<file path="config.mk">
export PLATFORM = asap7
export DESIGN_NAME = viterbi_block_decoder_flat
export DESIGN_NICKNAME = d
export VERILOG_FILES = /design/src/rtl/viterbi_block_decoder_if.sv /design/src/rtl/viterbi_block_decoder.sv /design/src/flat_wrapper.sv
export SDC_FILE = /design/constraint.sdc
export NUM_CORES = 1
export LEC_CHECK = 0
export ABC_CLOCK_PERIOD_IN_PS = 760
export BUFFER_PORTS_ARGS = -buffer_cell BUFx3_ASAP7_75t_R
export CORE_MARGIN = 1
export CORE_UTILIZATION = 45
export CORNER = BC
export DETAILED_ROUTE_END_ITERATION = 12
export PLACE_DENSITY_LB_ADDON = 0.05
export SYNTH_ARGS = -nofsm -noshare
export SYNTH_HDL_FRONTEND = slang
export SYNTH_SLANG_ARGS = --single-unit
</file>
<file path="constraint.sdc">
# times in ps, capacitances in fF
create_clock -name clk -period 760 [get_ports clk]
set_clock_uncertainty 10 [all_clocks]
set_input_delay 114 -clock clk [delete_from_list [all_inputs] [get_ports clk]]
set_output_delay 114 -clock clk [all_outputs]
set_load 3 [all_outputs]
</file>
<file path="src/rtl/viterbi_block_decoder_if.sv">
// Handshake bundle for viterbi_block_decoder.
// Ports (master = surrounding system, slave = decoder):
//   in_valid/in_ready/code_in    : codeword input handshake
//   out_valid/out_ready/msg_out  : decoded message output handshake
//   err_cnt                      : corrected bit count (VITERBI_ERR_CNT_EN only)
interface viterbi_block_decoder_if #(
    parameter int MSG_BITS = 14
);
    localparam int N       = MSG_BITS + 2;
    localparam int CW_BITS = 2 * N;

    logic                in_valid;
    logic                in_ready;
    logic [CW_BITS-1:0]  code_in;
    logic                out_valid;
    logic                out_ready;
    logic [MSG_BITS-1:0] msg_out;

`ifdef VITERBI_ERR_CNT_EN
    localparam int MW = $clog2(2 * N + 1);
    logic [MW-1:0] err_cnt;

    modport master (
        output in_valid, code_in, out_ready,
        input  in_ready, out_valid, msg_out, err_cnt
    );
    modport slave (
        input  in_valid, code_in, out_ready,
        output in_ready, out_valid, msg_out, err_cnt
    );
`else
    modport master (
        output in_valid, code_in, out_ready,
        input  in_ready, out_valid, msg_out
    );
    modport slave (
        input  in_valid, code_in, out_ready,
        output in_ready, out_valid, msg_out
    );
`endif
endinterface

</file>
<file path="src/rtl/viterbi_block_decoder.sv">
// Sequential hard-decision Viterbi decoder, rate 1/2, K=3, zero-tail.
// One ACS trellis step per cycle, then one traceback step per cycle.
// Ports: clk, rst (sync, active-high), bus (viterbi_block_decoder_if.slave).
// Optional macro VITERBI_ERR_CNT_EN adds the registered err_cnt output.
module viterbi_block_decoder #(
    parameter int         MSG_BITS = 14,
    parameter logic [2:0] G0       = 3'b111,
    parameter logic [2:0] G1       = 3'b101
) (
    input  logic                    clk,
    input  logic                    rst,
    viterbi_block_decoder_if.slave  bus
);
    localparam int N       = MSG_BITS + 2;
    localparam int CW_BITS = 2 * N;
    localparam int MW      = $clog2(2 * N + 1);
    localparam int CNT_W   = $clog2(N + 1);
    localparam int TW      = $clog2(N);

    typedef enum logic [1:0] {IDLE, ACS, TRACE, DONE} state_t;

    state_t              state;
    state_t              state_nx;
    logic [CW_BITS-1:0]  code_sr;
    logic [MW-1:0]       metric    [4];
    logic [MW-1:0]       metric_nx [4];
    logic [3:0]          surv      [N];
    logic [3:0]          surv_nx;
    logic [CNT_W-1:0]    cnt;
    logic [CNT_W-1:0]    t_idx;
    logic [1:0]          tb_state;
    logic [MSG_BITS-1:0] msg_sr;
    logic [MSG_BITS-1:0] msg_q;
    logic [1:0]          rx;

    function automatic logic [1:0] branch_metric(
        input logic [1:0] r,
        input logic [2:0] path
    );
        logic [1:0] d;
        d = r ^ {^(G0 & path), ^(G1 & path)};
        return {1'b0, d[1]} + {1'b0, d[0]};
    endfunction

    function automatic logic [MW-1:0] sat_add(
        input logic [MW-1:0] a,
        input logic [1:0]    b
    );
        logic [MW:0] s;
        s = {1'b0, a} + {{(MW-1){1'b0}}, b};
        return s[MW] ? '1 : s[MW-1:0];
    endfunction

    // Received pair for the current step sits at the top of the shifter.
    assign rx = code_sr[CW_BITS-1 -: 2];

    // Next state n = {u,b}; predecessors {b,0} and {b,1}.
    // Ties keep predecessor {b,0}.
    for (genvar n = 0; n < 4; n++) begin : g_acs
        localparam logic [1:0] NS = 2'(n);
        localparam logic [1:0] P0 = {NS[0], 1'b0};
        localparam logic [1:0] P1 = {NS[0], 1'b1};
        logic [MW-1:0] c0;
        logic [MW-1:0] c1;
        assign c0 = sat_add(metric[P0], branch_metric(rx, {NS[1], P0}));
        assign c1 = sat_add(metric[P1], branch_metric(rx, {NS[1], P1}));
        assign surv_nx[n]   = (c1 < c0);
        assign metric_nx[n] = (c1 < c0) ? c1 : c0;
    end

    // Traceback counts cnt from N down to 1 (step t = cnt-1);
    // cnt == 0 is the cycle that registers the result.
    assign t_idx = cnt - 1'b1;

    always_ff @(posedge clk) begin
        if (rst) state <= IDLE;
        else     state <= state_nx;
    end

    always_comb begin
        state_nx      = state;
        bus.in_ready  = 1'b0;
        bus.out_valid = 1'b0;
        unique case (state)
            IDLE: begin
                bus.in_ready = !rst;
                if (bus.in_valid) state_nx = ACS;
            end
            ACS: begin
                if (cnt == CNT_W'(N - 1)) state_nx = TRACE;
            end
            TRACE: begin
                if (cnt == '0) state_nx = DONE;
            end
            DONE: begin
                bus.out_valid = 1'b1;
                if (bus.out_ready) state_nx = IDLE;
            end
            default: state_nx = IDLE;
        endcase
    end

    // Survivor memory needs no reset: each entry is written before use.
    always_ff @(posedge clk) begin
        if (state == ACS) surv[cnt[TW-1:0]] <= surv_nx;
    end

`ifdef VITERBI_ERR_CNT_EN
    logic [MW-1:0] err_q;
    assign bus.err_cnt = err_q;

    always_ff @(posedge clk) begin
        if (rst)
            err_q <= '0;
        else if (state == TRACE && cnt == '0)
            err_q <= metric[0];
    end
`endif

    always_ff @(posedge clk) begin
        if (rst) begin
            code_sr  <= '0;
            cnt      <= '0;
            tb_state <= '0;
            msg_sr   <= '0;
            msg_q    <= '0;
            for (int i = 0; i < 4; i++) metric[i] <= '0;
        end else begin
            unique case (state)
                IDLE: begin
                    if (bus.in_valid) begin
                        code_sr   <= bus.code_in;
                        cnt       <= '0;
                        metric[0] <= '0;
                        metric[1] <= '1;
                        metric[2] <= '1;
                        metric[3] <= '1;
                    end
                end
                ACS: begin
                    code_sr <= code_sr << 2;
                    for (int i = 0; i < 4; i++) metric[i] <= metric_nx[i];
                    if (cnt == CNT_W'(N - 1)) begin
                        cnt      <= CNT_W'(N);
                        tb_state <= 2'b00;
                    end else begin
                        cnt <= cnt + 1'b1;
                    end
                end
                TRACE: begin
                    if (cnt != '0) begin
                        // Bits arrive last-first; tail bits fall off the bottom.
                        msg_sr   <= {tb_state[1], msg_sr[MSG_BITS-1:1]};
                        tb_state <= {tb_state[0],
                                     surv[t_idx[TW-1:0]][tb_state]};
                        cnt      <= cnt - 1'b1;
                    end else begin
                        msg_q <= msg_sr;
                    end
                end
                DONE: ;
                default: ;
            endcase
        end
    end

    assign bus.msg_out = msg_q;

endmodule

</file>
<file path="src/flat_wrapper.sv">
// flat-port wrapper written by rule: the top's interface ports become plain ports
module viterbi_block_decoder_flat 
#(
    parameter int         MSG_BITS = 14,
    parameter logic [2:0] G0       = 3'b111,
    parameter logic [2:0] G1       = 3'b101
)
  (clk, rst, bus_in_valid, bus_code_in, bus_out_ready, bus_in_ready, bus_out_valid, bus_msg_out);
  viterbi_block_decoder_if #(.MSG_BITS(MSG_BITS)) bus_i ();
  input  logic clk;
  input  logic rst;
  input wire logic [$bits(bus_i.in_valid)-1:0] bus_in_valid;
  input wire logic [$bits(bus_i.code_in)-1:0] bus_code_in;
  input wire logic [$bits(bus_i.out_ready)-1:0] bus_out_ready;
  output wire logic [$bits(bus_i.in_ready)-1:0] bus_in_ready;
  output wire logic [$bits(bus_i.out_valid)-1:0] bus_out_valid;
  output wire logic [$bits(bus_i.msg_out)-1:0] bus_msg_out;
  assign bus_i.in_valid = bus_in_valid;
  assign bus_i.code_in = bus_code_in;
  assign bus_i.out_ready = bus_out_ready;
  assign bus_in_ready = bus_i.in_ready;
  assign bus_out_valid = bus_i.out_valid;
  assign bus_msg_out = bus_i.msg_out;
  viterbi_block_decoder #(.MSG_BITS(MSG_BITS), .G0(G0), .G1(G1)) u_core (.clk(clk), .rst(rst), .bus(bus_i));
endmodule
</file>
==> impl_metrics.py, run 1 <==
metrics = {
    "placement": {
        "gp_congestion": 0.561,
        "numPortBuffers": 51,
        "placed_cell_area_um2": 136,
        "dpl.hpwl_um": 1880,
    },
    "synth": {
        "netlist_area_um2": 134,
        "synth_top_area_frac": 0.341,
        "synth_ff_type": "DFFHQNx1",
        "yosys.area.top_type": "DFFHQNx1",
        "synth-warning-count": 1,
        "syn_nets": 1115,
        "ys_types": 39,
        "seq_area_frac_synth": 0.341,
        "ys_seq_elements": 157,
        "avgSynthCellArea_um2": 0.125,
        "syn_inst": 1073,
        "synthArstFlopShare": 0,
        "synth_commonest_cells": "NAND2x1 (176), DFFHQNx1 (157), OA21x2 (91)",
        "synthMostInstantiatedCell": "NAND2x1",
        "synth_area_leaders": "DFFHQNx1 (34%), NAND2x1 (11%), OA211x2 (7.6%), OA21x2 (6.9%), BUFx2 (4.5%)",
    },
    "clock_network": {
        "clockRootBuffer": "BUFx4",
        "postCtsSetupBuffers": 0,
        "clk_pin_slew_ps": 12,
        "cts_sinks": 157,
        "htree_levels": 4,
        "clockBufferDepth": 2,
        "cts_tree": "done",
        "cts_resized": 0,
        "clk_latency_ps": 64,
        "cts_hold_buf": 0,
        "cts_made_buffers": 17,
    },
    "detailed_routing": {
        "via_per_inst": 7.90,
        "dr.pass1.iters": 4,
        "wl_m3_um": 1330,
        "drtIter0Drc": 295,
        "drc": 0,
        "avgRoutedWirePerCell_um": 2.31,
        "highest_layer": "M5",
        "dr_total_vias": 9434,
        "postRouteAntennaNets": 0,
        "wl_m2_um": 1200,
        "routed_wirelength_um": 2760,
        "wl_m4_um": 170,
    },
    "power_and_ir_drop": {
        "power_density_nw_per_um2": 13400,
        "irDropWorstVdd_v": 0.00529,
        "p_leak_nw": 91.4,
        "p_total_w": 0.00190,
    },
    "critical_path": {
        "cp.arrival_ps": 311,
        "cp-end-kind": "output port",
        "required_ps": 636,
        "start_kind": "input pin",
        "critical_path_class": "input pin to output port",
        "crit_fanout": 39,
    },
    "grt": {
        "overflow": 0,
        "grt_pass1_vias": 8596,
        "grt_max_degree": 79,
        "grt_util_all_layers": 0.0919,
        "grt_pass1_wl_um": 4370,
    },
    "floorplan": {
        "start_util": 0.459,
        "dieArea_um2": 372,
        "pin_count": 52,
        "core_region_area_um2": 293,
        "die_y_um": 19.3,
        "die_w_um": 19.3,
        "rows": 63,
    },
    "layout": {
        "finalNetCount": 1097,
        "area_growth_pct": 5.69,
        "fillers": 1536,
        "diodes": 0,
        "design_area_um2": 142,
        "layout-drive-gt1-share": 0.316,
    },
    "timing": {
        "max_slew_margin": 0.233,
        "min_period_ps": 435,
        "worstMarginPinSlew_ps": 245,
        "hold_viol": 0,
        "rsz0062_at_grt": "false",
        "fmax_mhz": 2300,
        "setup_tns_ps": 0,
        "final-setup-viol-count": 0,
        "drv_slew": 0,
        "fin_crit_sh": 0.573,
    },
    "run_status": {
        "status": "completed",
    },
    "hold_path": {
        "hold_class": "flip-flop to flip-flop",
    },
    "flow_run": {
        "drv_cap": 0,
    },
}
[layer usage]
metal  vias to the layer above  GRT usage
M7                           -          0
M6                           0          0
M5                           0     0.0222
M4                          53     0.0197
M3                         380      0.182
M2                        5273      0.223
M1                        3728          -
[sequential cells by signal, summed over array words and instances, names as in the netlist]
name,cells
u_core.surv,64
u_core.code_sr,32
u_core.metric,24
u_core.bus.msg_out,14
u_core.msg_sr,14
u_core.cnt,5
u_core.state,2
u_core.tb_state,2
[cell type report]
type                       count  area (um^2)  share of cell area
tap                          126         3.67              0.0259
timing repair buffer          53         4.64              0.0327
multi-input combinational    739         78.1               0.550
clock inverter                 8        0.977             0.00688
clock buffer                  24         5.02              0.0353
sequential                   157         45.8               0.322
inverter                      87         3.82              0.0269
[final timing paths]
| check | startpoint | endpoint | slack, ps | depth (start not counted) |
|---|---|---|---|---|
| setup / recovery | rst | bus_in_ready | 325 | 4 |
| setup reg to reg | u_core.code_sr[31]$_SDFFE_PP0P_ | u_core.metric[0][0]$_SDFFCE_PN0P_ | 338 | 11 |
| hold reg to reg | u_core.code_sr[20]$_SDFFE_PP0P_ | u_core.code_sr[20]$_SDFFE_PP0P_ | 30 | 1 |
| hold / removal | u_core.code_sr[20]$_SDFFE_PP0P_ | u_core.code_sr[20]$_SDFFE_PP0P_ | 30 | 1 |
[per-stage QoR]
step                instances   util  setup WS, ps  hold slack (ps)
floorplan                1073      -           384             28.2
global placement         1162  0.464           301             29.4
detailed placement       1162  0.464           302             29.3
CTS                      1194  0.485           320             30.1
global route             1194  0.485           314             30.5
finish                   1194  0.485           325             29.6
[worst max-delay path, stage by stage]
cell    delay (ps)
BUFx3           38
INVx1           91
AND3x1          40
BUFx3           20
[where the power goes]
| part | switching (W) | total, W | internal (W) |
|---|---|---|---|
| clock network | 0.000135 | 0.000327 | 0.000192 |
| logic | 0.000534 | 0.000982 | 0.000448 |
| registers | 0.000108 | 0.000594 | 0.000486 |
| total | 0.000776 | 0.00190 | 0.00113 |
[cells in the final DEF (no fill, tap or decap), types with 3 or more instances in the layout]
| master | count |
|---|---|
| OA22x2 | 4 |
| OA211x2 | 88 |
| NOR3x1 | 5 |
| OR3x1 | 43 |
| FAx1 | 6 |
| AOI21x1 | 11 |
| AO21x1 | 51 |
| OR4x1 | 28 |
| AOI22x1 | 4 |
| OAI21x1 | 14 |
| XNOR2x2 | 9 |
| NAND2x1 | 175 |
| AOI211x1 | 34 |
| AO32x1 | 13 |
| AND3x1 | 29 |
| BUFx3 | 53 |
| DFFHQNx1 | 157 |
| MAJx2 | 4 |
| AO22x1 | 6 |
| AND2x2 | 32 |
| BUFx10 | 16 |
| OR5x1 | 3 |
| OA21x2 | 91 |
| AO221x1 | 9 |
| OAI22x1 | 5 |
| INVx1 | 86 |
| NOR2x1 | 34 |
| AND4x1 | 15 |
| INVx3 | 3 |
| OR2x2 | 10 |
| OA222x2 | 3 |
[logic make-up after synthesis]
kind of cell / count (synthesis) / share of synthesized area
compound gates: 339 / 0.299
xor+xnor: 11 / 0.0131
fa+ha+maj: 10 / 0.0130
buf+inv: 177 / 0.0785
flops: 157 / 0.341
simple gates: 379 / 0.256
Power figures use the tool's default switching activity.
==> run 2: changes to the inputs <==
- ABC_CLOCK_PERIOD_IN_PS: 760 -> 349
- clock period: 760 -> 349 ps (I/O delays scaled with it)
==> impl_metrics.py, run 2 (synthesis gave the netlist of run 1 again) <==
metrics = {
    "layout": {
        "multiInputGateArea_um2": 78.2,
        "layout-drive-gt1-share": 0.346,
        "largest_register_ffs": 64,
        "design_area_um2": 145,
        "final_cell_mix": "NAND2x1 (175), DFFHQNx1 (155), OA21x2 (91), OA211x2 (88), BUFx3 (88)",
        "finalNonFillerCells": 1236,
        "layout_commonest_cell": "NAND2x1",
        "diodes": 0,
        "finalNetCount": 1139,
        "area_growth_pct": 8.26,
        "fillers": 1567,
        "seq_area_um2": 45.8,
    },
    "power_and_ir_drop": {
        "clkPwrFrac": 0.154,
        "seqPwrFrac": 0.297,
        "netSwitchingFraction": 0.412,
        "combPwrFrac": 0.549,
        "irDropWorstVdd_v": 0.00870,
        "power_density_nw_per_um2": 28800,
        "p_leak_nw": 94.8,
        "internal_power_w": 0.00247,
        "p_sw_w": 0.00173,
    },
    "placement": {
        "numPortBuffers": 51,
        "dp.cells": 1200,
        "dpl.hpwl_um": 1960,
        "gp_congestion": 0.557,
        "placed_cell_area_um2": 140,
    },
    "hold_path": {
        "hold_end": "u_core.code_sr[15]$_SDFFE_PP0P_",
        "whs_path_depth": 4,
        "hold_class": "input pin to flip-flop",
        "hold_start": "bus_code_in[15]",
    },
    "critical_path": {
        "required_ps": 398,
        "cp-end-kind": "flip-flop",
        "cp.arrival_ps": 390,
        "reg2reg_from": "u_core.code_sr[30]$_SDFFE_PP0P_",
        "start_kind": "flip-flop",
        "critPathMaxStageDelay_ps": 48,
        "r2r_end": "u_core.surv[10][1]$_DFFE_PP_",
        "crit_fanout": 16,
        "cp_top_family": "compound AO/OA/AOI/OAI gates",
        "cpMaxStageDelayCell": "DFFHQNx2",
        "worst-path-buf-inv": 1,
        "critical_path_class": "flip-flop to flip-flop",
        "ff2ff_setup_slack_ps": 8,
        "crit_chain": "XOR2x2, NOR2x2, FAx1, OR3x1, OR3x1, OA21x2, OA211x2, AO221x1, MAJx3, BUFx6f, OA21x2",
        "r2r_cells": 11,
    },
    "clock_network": {
        "postCtsSetupBuffers": 0,
        "cts_sinks": 157,
        "clk_pin_slew_ps": 14,
        "clk_latency_ps": 64,
        "clockRootBuffer": "BUFx4",
        "cts_tree": "done",
        "clockBufferDepth": 2,
        "cts_made_buffers": 17,
        "htree_levels": 4,
    },
    "flow_run": {
        "drv_cap": 0,
    },
    "timing": {
        "hold_viol": 0,
        "max_slew_margin": 0.348,
        "fmax_mhz": 2930,
        "fin_crit_sh": 0.978,
        "drv_slew": 0,
        "min_period_ps": 341,
        "rsz0062_at_grt": "false",
        "final-setup-viol-count": 0,
        "worstMarginPinSlew_ps": 209,
    },
    "run_status": {
        "status": "completed",
    },
    "grt": {
        "grt_pass1_vias": 8737,
        "grt_util_all_layers": 0.0930,
        "overflow": 0,
        "grt_pass1_wl_um": 4420,
        "grt_max_degree": 79,
    },
    "detailed_routing": {
        "drc": 0,
        "avgRoutedWirePerCell_um": 2.27,
        "postRouteAntennaNets": 0,
        "via_per_inst": 7.74,
        "dr.pass1.iters": 4,
        "drtIter0Drc": 281,
        "routed_wirelength_um": 2800,
        "dr_total_vias": 9571,
    },
    "floorplan": {
        "die_y_um": 19.3,
        "start_util": 0.459,
        "pin_count": 52,
        "die_w_um": 19.3,
        "core_region_area_um2": 293,
        "dieArea_um2": 372,
        "rows": 63,
    },
}
-- run 2: area by class of cell --
type,instances,share of cell area
Multi-Input combinational cell,739,0.537
Sequential cell,157,0.315
Timing Repair Buffer,95,0.0579
Clock buffer,22,0.0288
Inverter,87,0.0264
Tap cell,126,0.0253
Clock inverter,10,0.00932
-- run 2: repair_timing --
action                     CTS  global route
resized for setup            0             1
setup endpoints to repair    0            15
hold endpoints to repair     2             2
hold buffers                 2             2
-- run 2: power groups by stage --
stage | clock (W) | combinational [W] | sequential (W)
after floorplan | 0 | 0.00204 | 0.00122
after global placement | 0 | 0.00229 | 0.00127
after detailed placement | 0 | 0.00229 | 0.00127
after CTS | 0.000655 | 0.00230 | 0.00124
after global routing | 0.000675 | 0.00240 | 0.00126
final | 0.000646 | 0.00230 | 0.00124
-- run 2: worst max path at each step --
stage,depth (start not counted),start,slack (ps),endpoint
2_1_floorplan,12,u_core.code_sr[30]$_SDFFE_PP0P_,-4,u_core.metric[1][4]$_SDFFCE_PN0P_
3_3_place_gp,12,u_core.code_sr[30]$_SDFFE_PP0P_,5,u_core.metric[1][0]$_SDFFCE_PN0P_
3_5_place_dp,12,u_core.code_sr[30]$_SDFFE_PP0P_,4,u_core.metric[1][0]$_SDFFCE_PN0P_
4_1_cts,11,u_core.code_sr[30]$_SDFFE_PP0P_,6,u_core.surv[6][1]$_DFFE_PP_
5_1_grt,11,u_core.code_sr[30]$_SDFFE_PP0P_,0.1,u_core.surv[10][1]$_DFFE_PP_
6_report,11,u_core.code_sr[30]$_SDFFE_PP0P_,8,u_core.surv[10][1]$_DFFE_PP_
-- run 2: per-stage QoR --
stage / utilization / setup TNS (ps) / worst slack, ps / hold WS [ps] / power [W]
after floorplan: - / -4.83 / -4.33 / 28.2 / 0.00326
after global placement: 0.476 / 0 / 5.48 / 29.4 / 0.00356
after detailed placement: 0.476 / 0 / 4.49 / 29.2 / 0.00356
after CTS: 0.496 / 0 / 5.81 / 0.283 / 0.00420
after global routing: 0.496 / 0 / 0.114 / 3.85 / 0.00434
final: 0.496 / 0 / 7.80 / 7.59 / 0.00419
-- run 2: tightest hold or removal path: stages --
cell      delay, ps
BUFx3            10
NAND2x1           7
OA211x2          17
AOI211x1          7
-- run 2: layer usage --
metal  GRT usage  wire (um)
M3         0.188       1390
M2         0.221       1210
M6             0          0
M4        0.0251        169
M7             0          0
M5        0.0171         38
==> run 3: changes to the inputs <==
- BUFFER_PORTS_ARGS: -buffer_cell BUFx3_ASAP7_75t_R -> -buffer_cell BUFx2_ASAP7_75t_R
==> impl_metrics.py, run 3 (synthesis gave the netlist of run 1 again) <==
metrics = {
    "run_status": {
        "status": "completed",
    },
    "clock_network": {
        "clk_latency_ps": 65,
        "clk_pin_slew_ps": 16,
        "htree_levels": 4,
        "clockRootBuffer": "BUFx4",
        "cts_sinks": 157,
        "clockBufferDepth": 2,
        "cts_made_buffers": 17,
        "cts_tree": "done",
    },
    "layout": {
        "layout_commonest_cell": "NAND2x1",
        "diodes": 0,
        "largest_register_ffs": 64,
        "final_cell_mix": "NAND2x1 (175), DFFHQNx1 (155), OA21x2 (91), OA211x2 (88), INVx1 (85)",
        "area_growth_pct": 8.50,
        "layout-drive-gt1-share": 0.348,
        "finalNonFillerCells": 1240,
        "finalNetCount": 1144,
    },
    "grt": {
        "grt_pass1_wl_um": 4370,
        "grt_util_all_layers": 0.0924,
        "grt_pass1_vias": 8668,
        "grt_max_degree": 62,
        "overflow": 0,
    },
    "critical_path": {
        "critPathMaxStageDelay_ps": 51,
        "cp.arrival_ps": 395,
        "crit_chain": "XOR2x2, NOR2x2, FAx1, OR3x1, OR3x1, OA21x2, OA211x2, AO221x1, MAJx3, BUFx12f, OA21x2",
        "reg2reg_from": "u_core.code_sr[31]$_SDFFE_PP0P_",
        "cp_top_family": "compound AO/OA/AOI/OAI gates",
        "cp-end-kind": "flip-flop",
        "required_ps": 397,
        "crit_fanout": 16,
        "start_kind": "flip-flop",
        "crit_path_start": "u_core.code_sr[31]$_SDFFE_PP0P_",
        "worst-path-buf-inv": 1,
        "cpMaxStageDelayCell": "DFFHQNx2",
        "critical_path_class": "flip-flop to flip-flop",
    },
    "timing": {
        "fin_crit_sh": 0.995,
        "drv_slew": 0,
        "rsz0062_at_grt": "true",
        "worstMarginPinSlew_ps": 164,
        "min_period_ps": 347,
        "max_slew_margin": 0.489,
        "hold_viol": 0,
        "fmax_mhz": 2880,
        "final-setup-viol-count": 0,
        "hold_ws_ps": 7.94,
    },
    "detailed_routing": {
        "drtIter0Drc": 304,
        "routed_wirelength_um": 2790,
        "wl_m3_um": 1350,
        "wl_m4_um": 185,
        "avgRoutedWirePerCell_um": 2.25,
        "dr.pass1.iters": 4,
        "via_per_inst": 7.72,
        "drc": 0,
        "dr_total_vias": 9573,
        "wl_m2_um": 1210,
        "postRouteAntennaNets": 0,
    },
    "floorplan": {
        "rows": 63,
        "core_region_area_um2": 293,
        "pin_count": 52,
        "die_y_um": 19.3,
        "die_w_um": 19.3,
        "start_util": 0.459,
        "dieArea_um2": 372,
    },
    "placement": {
        "numPortBuffers": 51,
        "dpl.hpwl_um": 1970,
        "dp.cells": 1199,
        "gp_congestion": 0.570,
    },
    "power_and_ir_drop": {
        "p_leak_nw": 94.8,
        "irDropWorstVdd_v": 0.00914,
        "p_total_w": 0.00431,
        "power_density_nw_per_um2": 29500,
    },
    "hold_path": {
        "hold_start": "bus_code_in[12]",
        "hold_class": "input pin to flip-flop",
    },
    "flow_run": {
        "drv_cap": 0,
    },
}
run 3: metal layers:
metal | part of all wire | vias up | track usage
M1 | - | 3823 | -
M2 | 0.43 | 5300 | 0.225
M3 | 0.48 | 400 | 0.182
M4 | 0.066 | 50 | 0.0230
M5 | 0.017 | 0 | 0.0202
M6 | 0 | 0 | 0
M7 | 0 | - | 0
run 3: through the flow:
stage	util	TNS (ps)	setup slack (ps)	area, um^2
floorplan	-	-4.83	-4.33	135
global placement	0.474	0	6.14	139
detailed placement	0.474	0	1.90	139
CTS	0.495	0	2.99	145
global route	0.497	-5.72	-1.91	146
finish	0.497	0	1.75	146
run 3: path summary, 6_finish.rpt:
path,depth (start not counted),end,slack [ps]
worst max-delay path,11,u_core.surv[7][1]$_DFFE_PP_,2
worst min-delay path,4,u_core.code_sr[12]$_SDFFE_PP0P_,8
worst max register to register,11,u_core.surv[7][1]$_DFFE_PP_,2
worst min register to register,1,u_core.code_sr[24]$_SDFFE_PP0P_,30
run 3: cell type report:
type / instances / area [um^2]
Fill cell: 1587 / 147
Multi-Input combinational cell: 740 / 78.3
Sequential cell: 157 / 45.8
Timing Repair Buffer: 99 / 8.33
Clock buffer: 23 / 4.78
Inverter: 87 / 3.85
Tap cell: 126 / 3.67
Clock inverter: 8 / 1.04
run 3: worst min-delay path, cell delays in order:
cell and delay (ps):
BUFx2 11, NAND2x1 7, OA211x2 17, AOI211x1 7
run 3: timing repair:
item,in CTS,in global routing
resized for setup,0,3
setup buffers,0,5
endpoints found under the setup margin,0,18
hold buffers,2,2
endpoints found under the hold margin,2,2
run 3: power by group:
group          switching (W)  internal, W  leakage (nW)  total (W)
Sequential          0.000193      0.00106          23.4    0.00125
Combinational        0.00125      0.00110          66.2    0.00235
Clock               0.000298     0.000401          5.22   0.000699
Total                0.00174      0.00256          94.8    0.00431
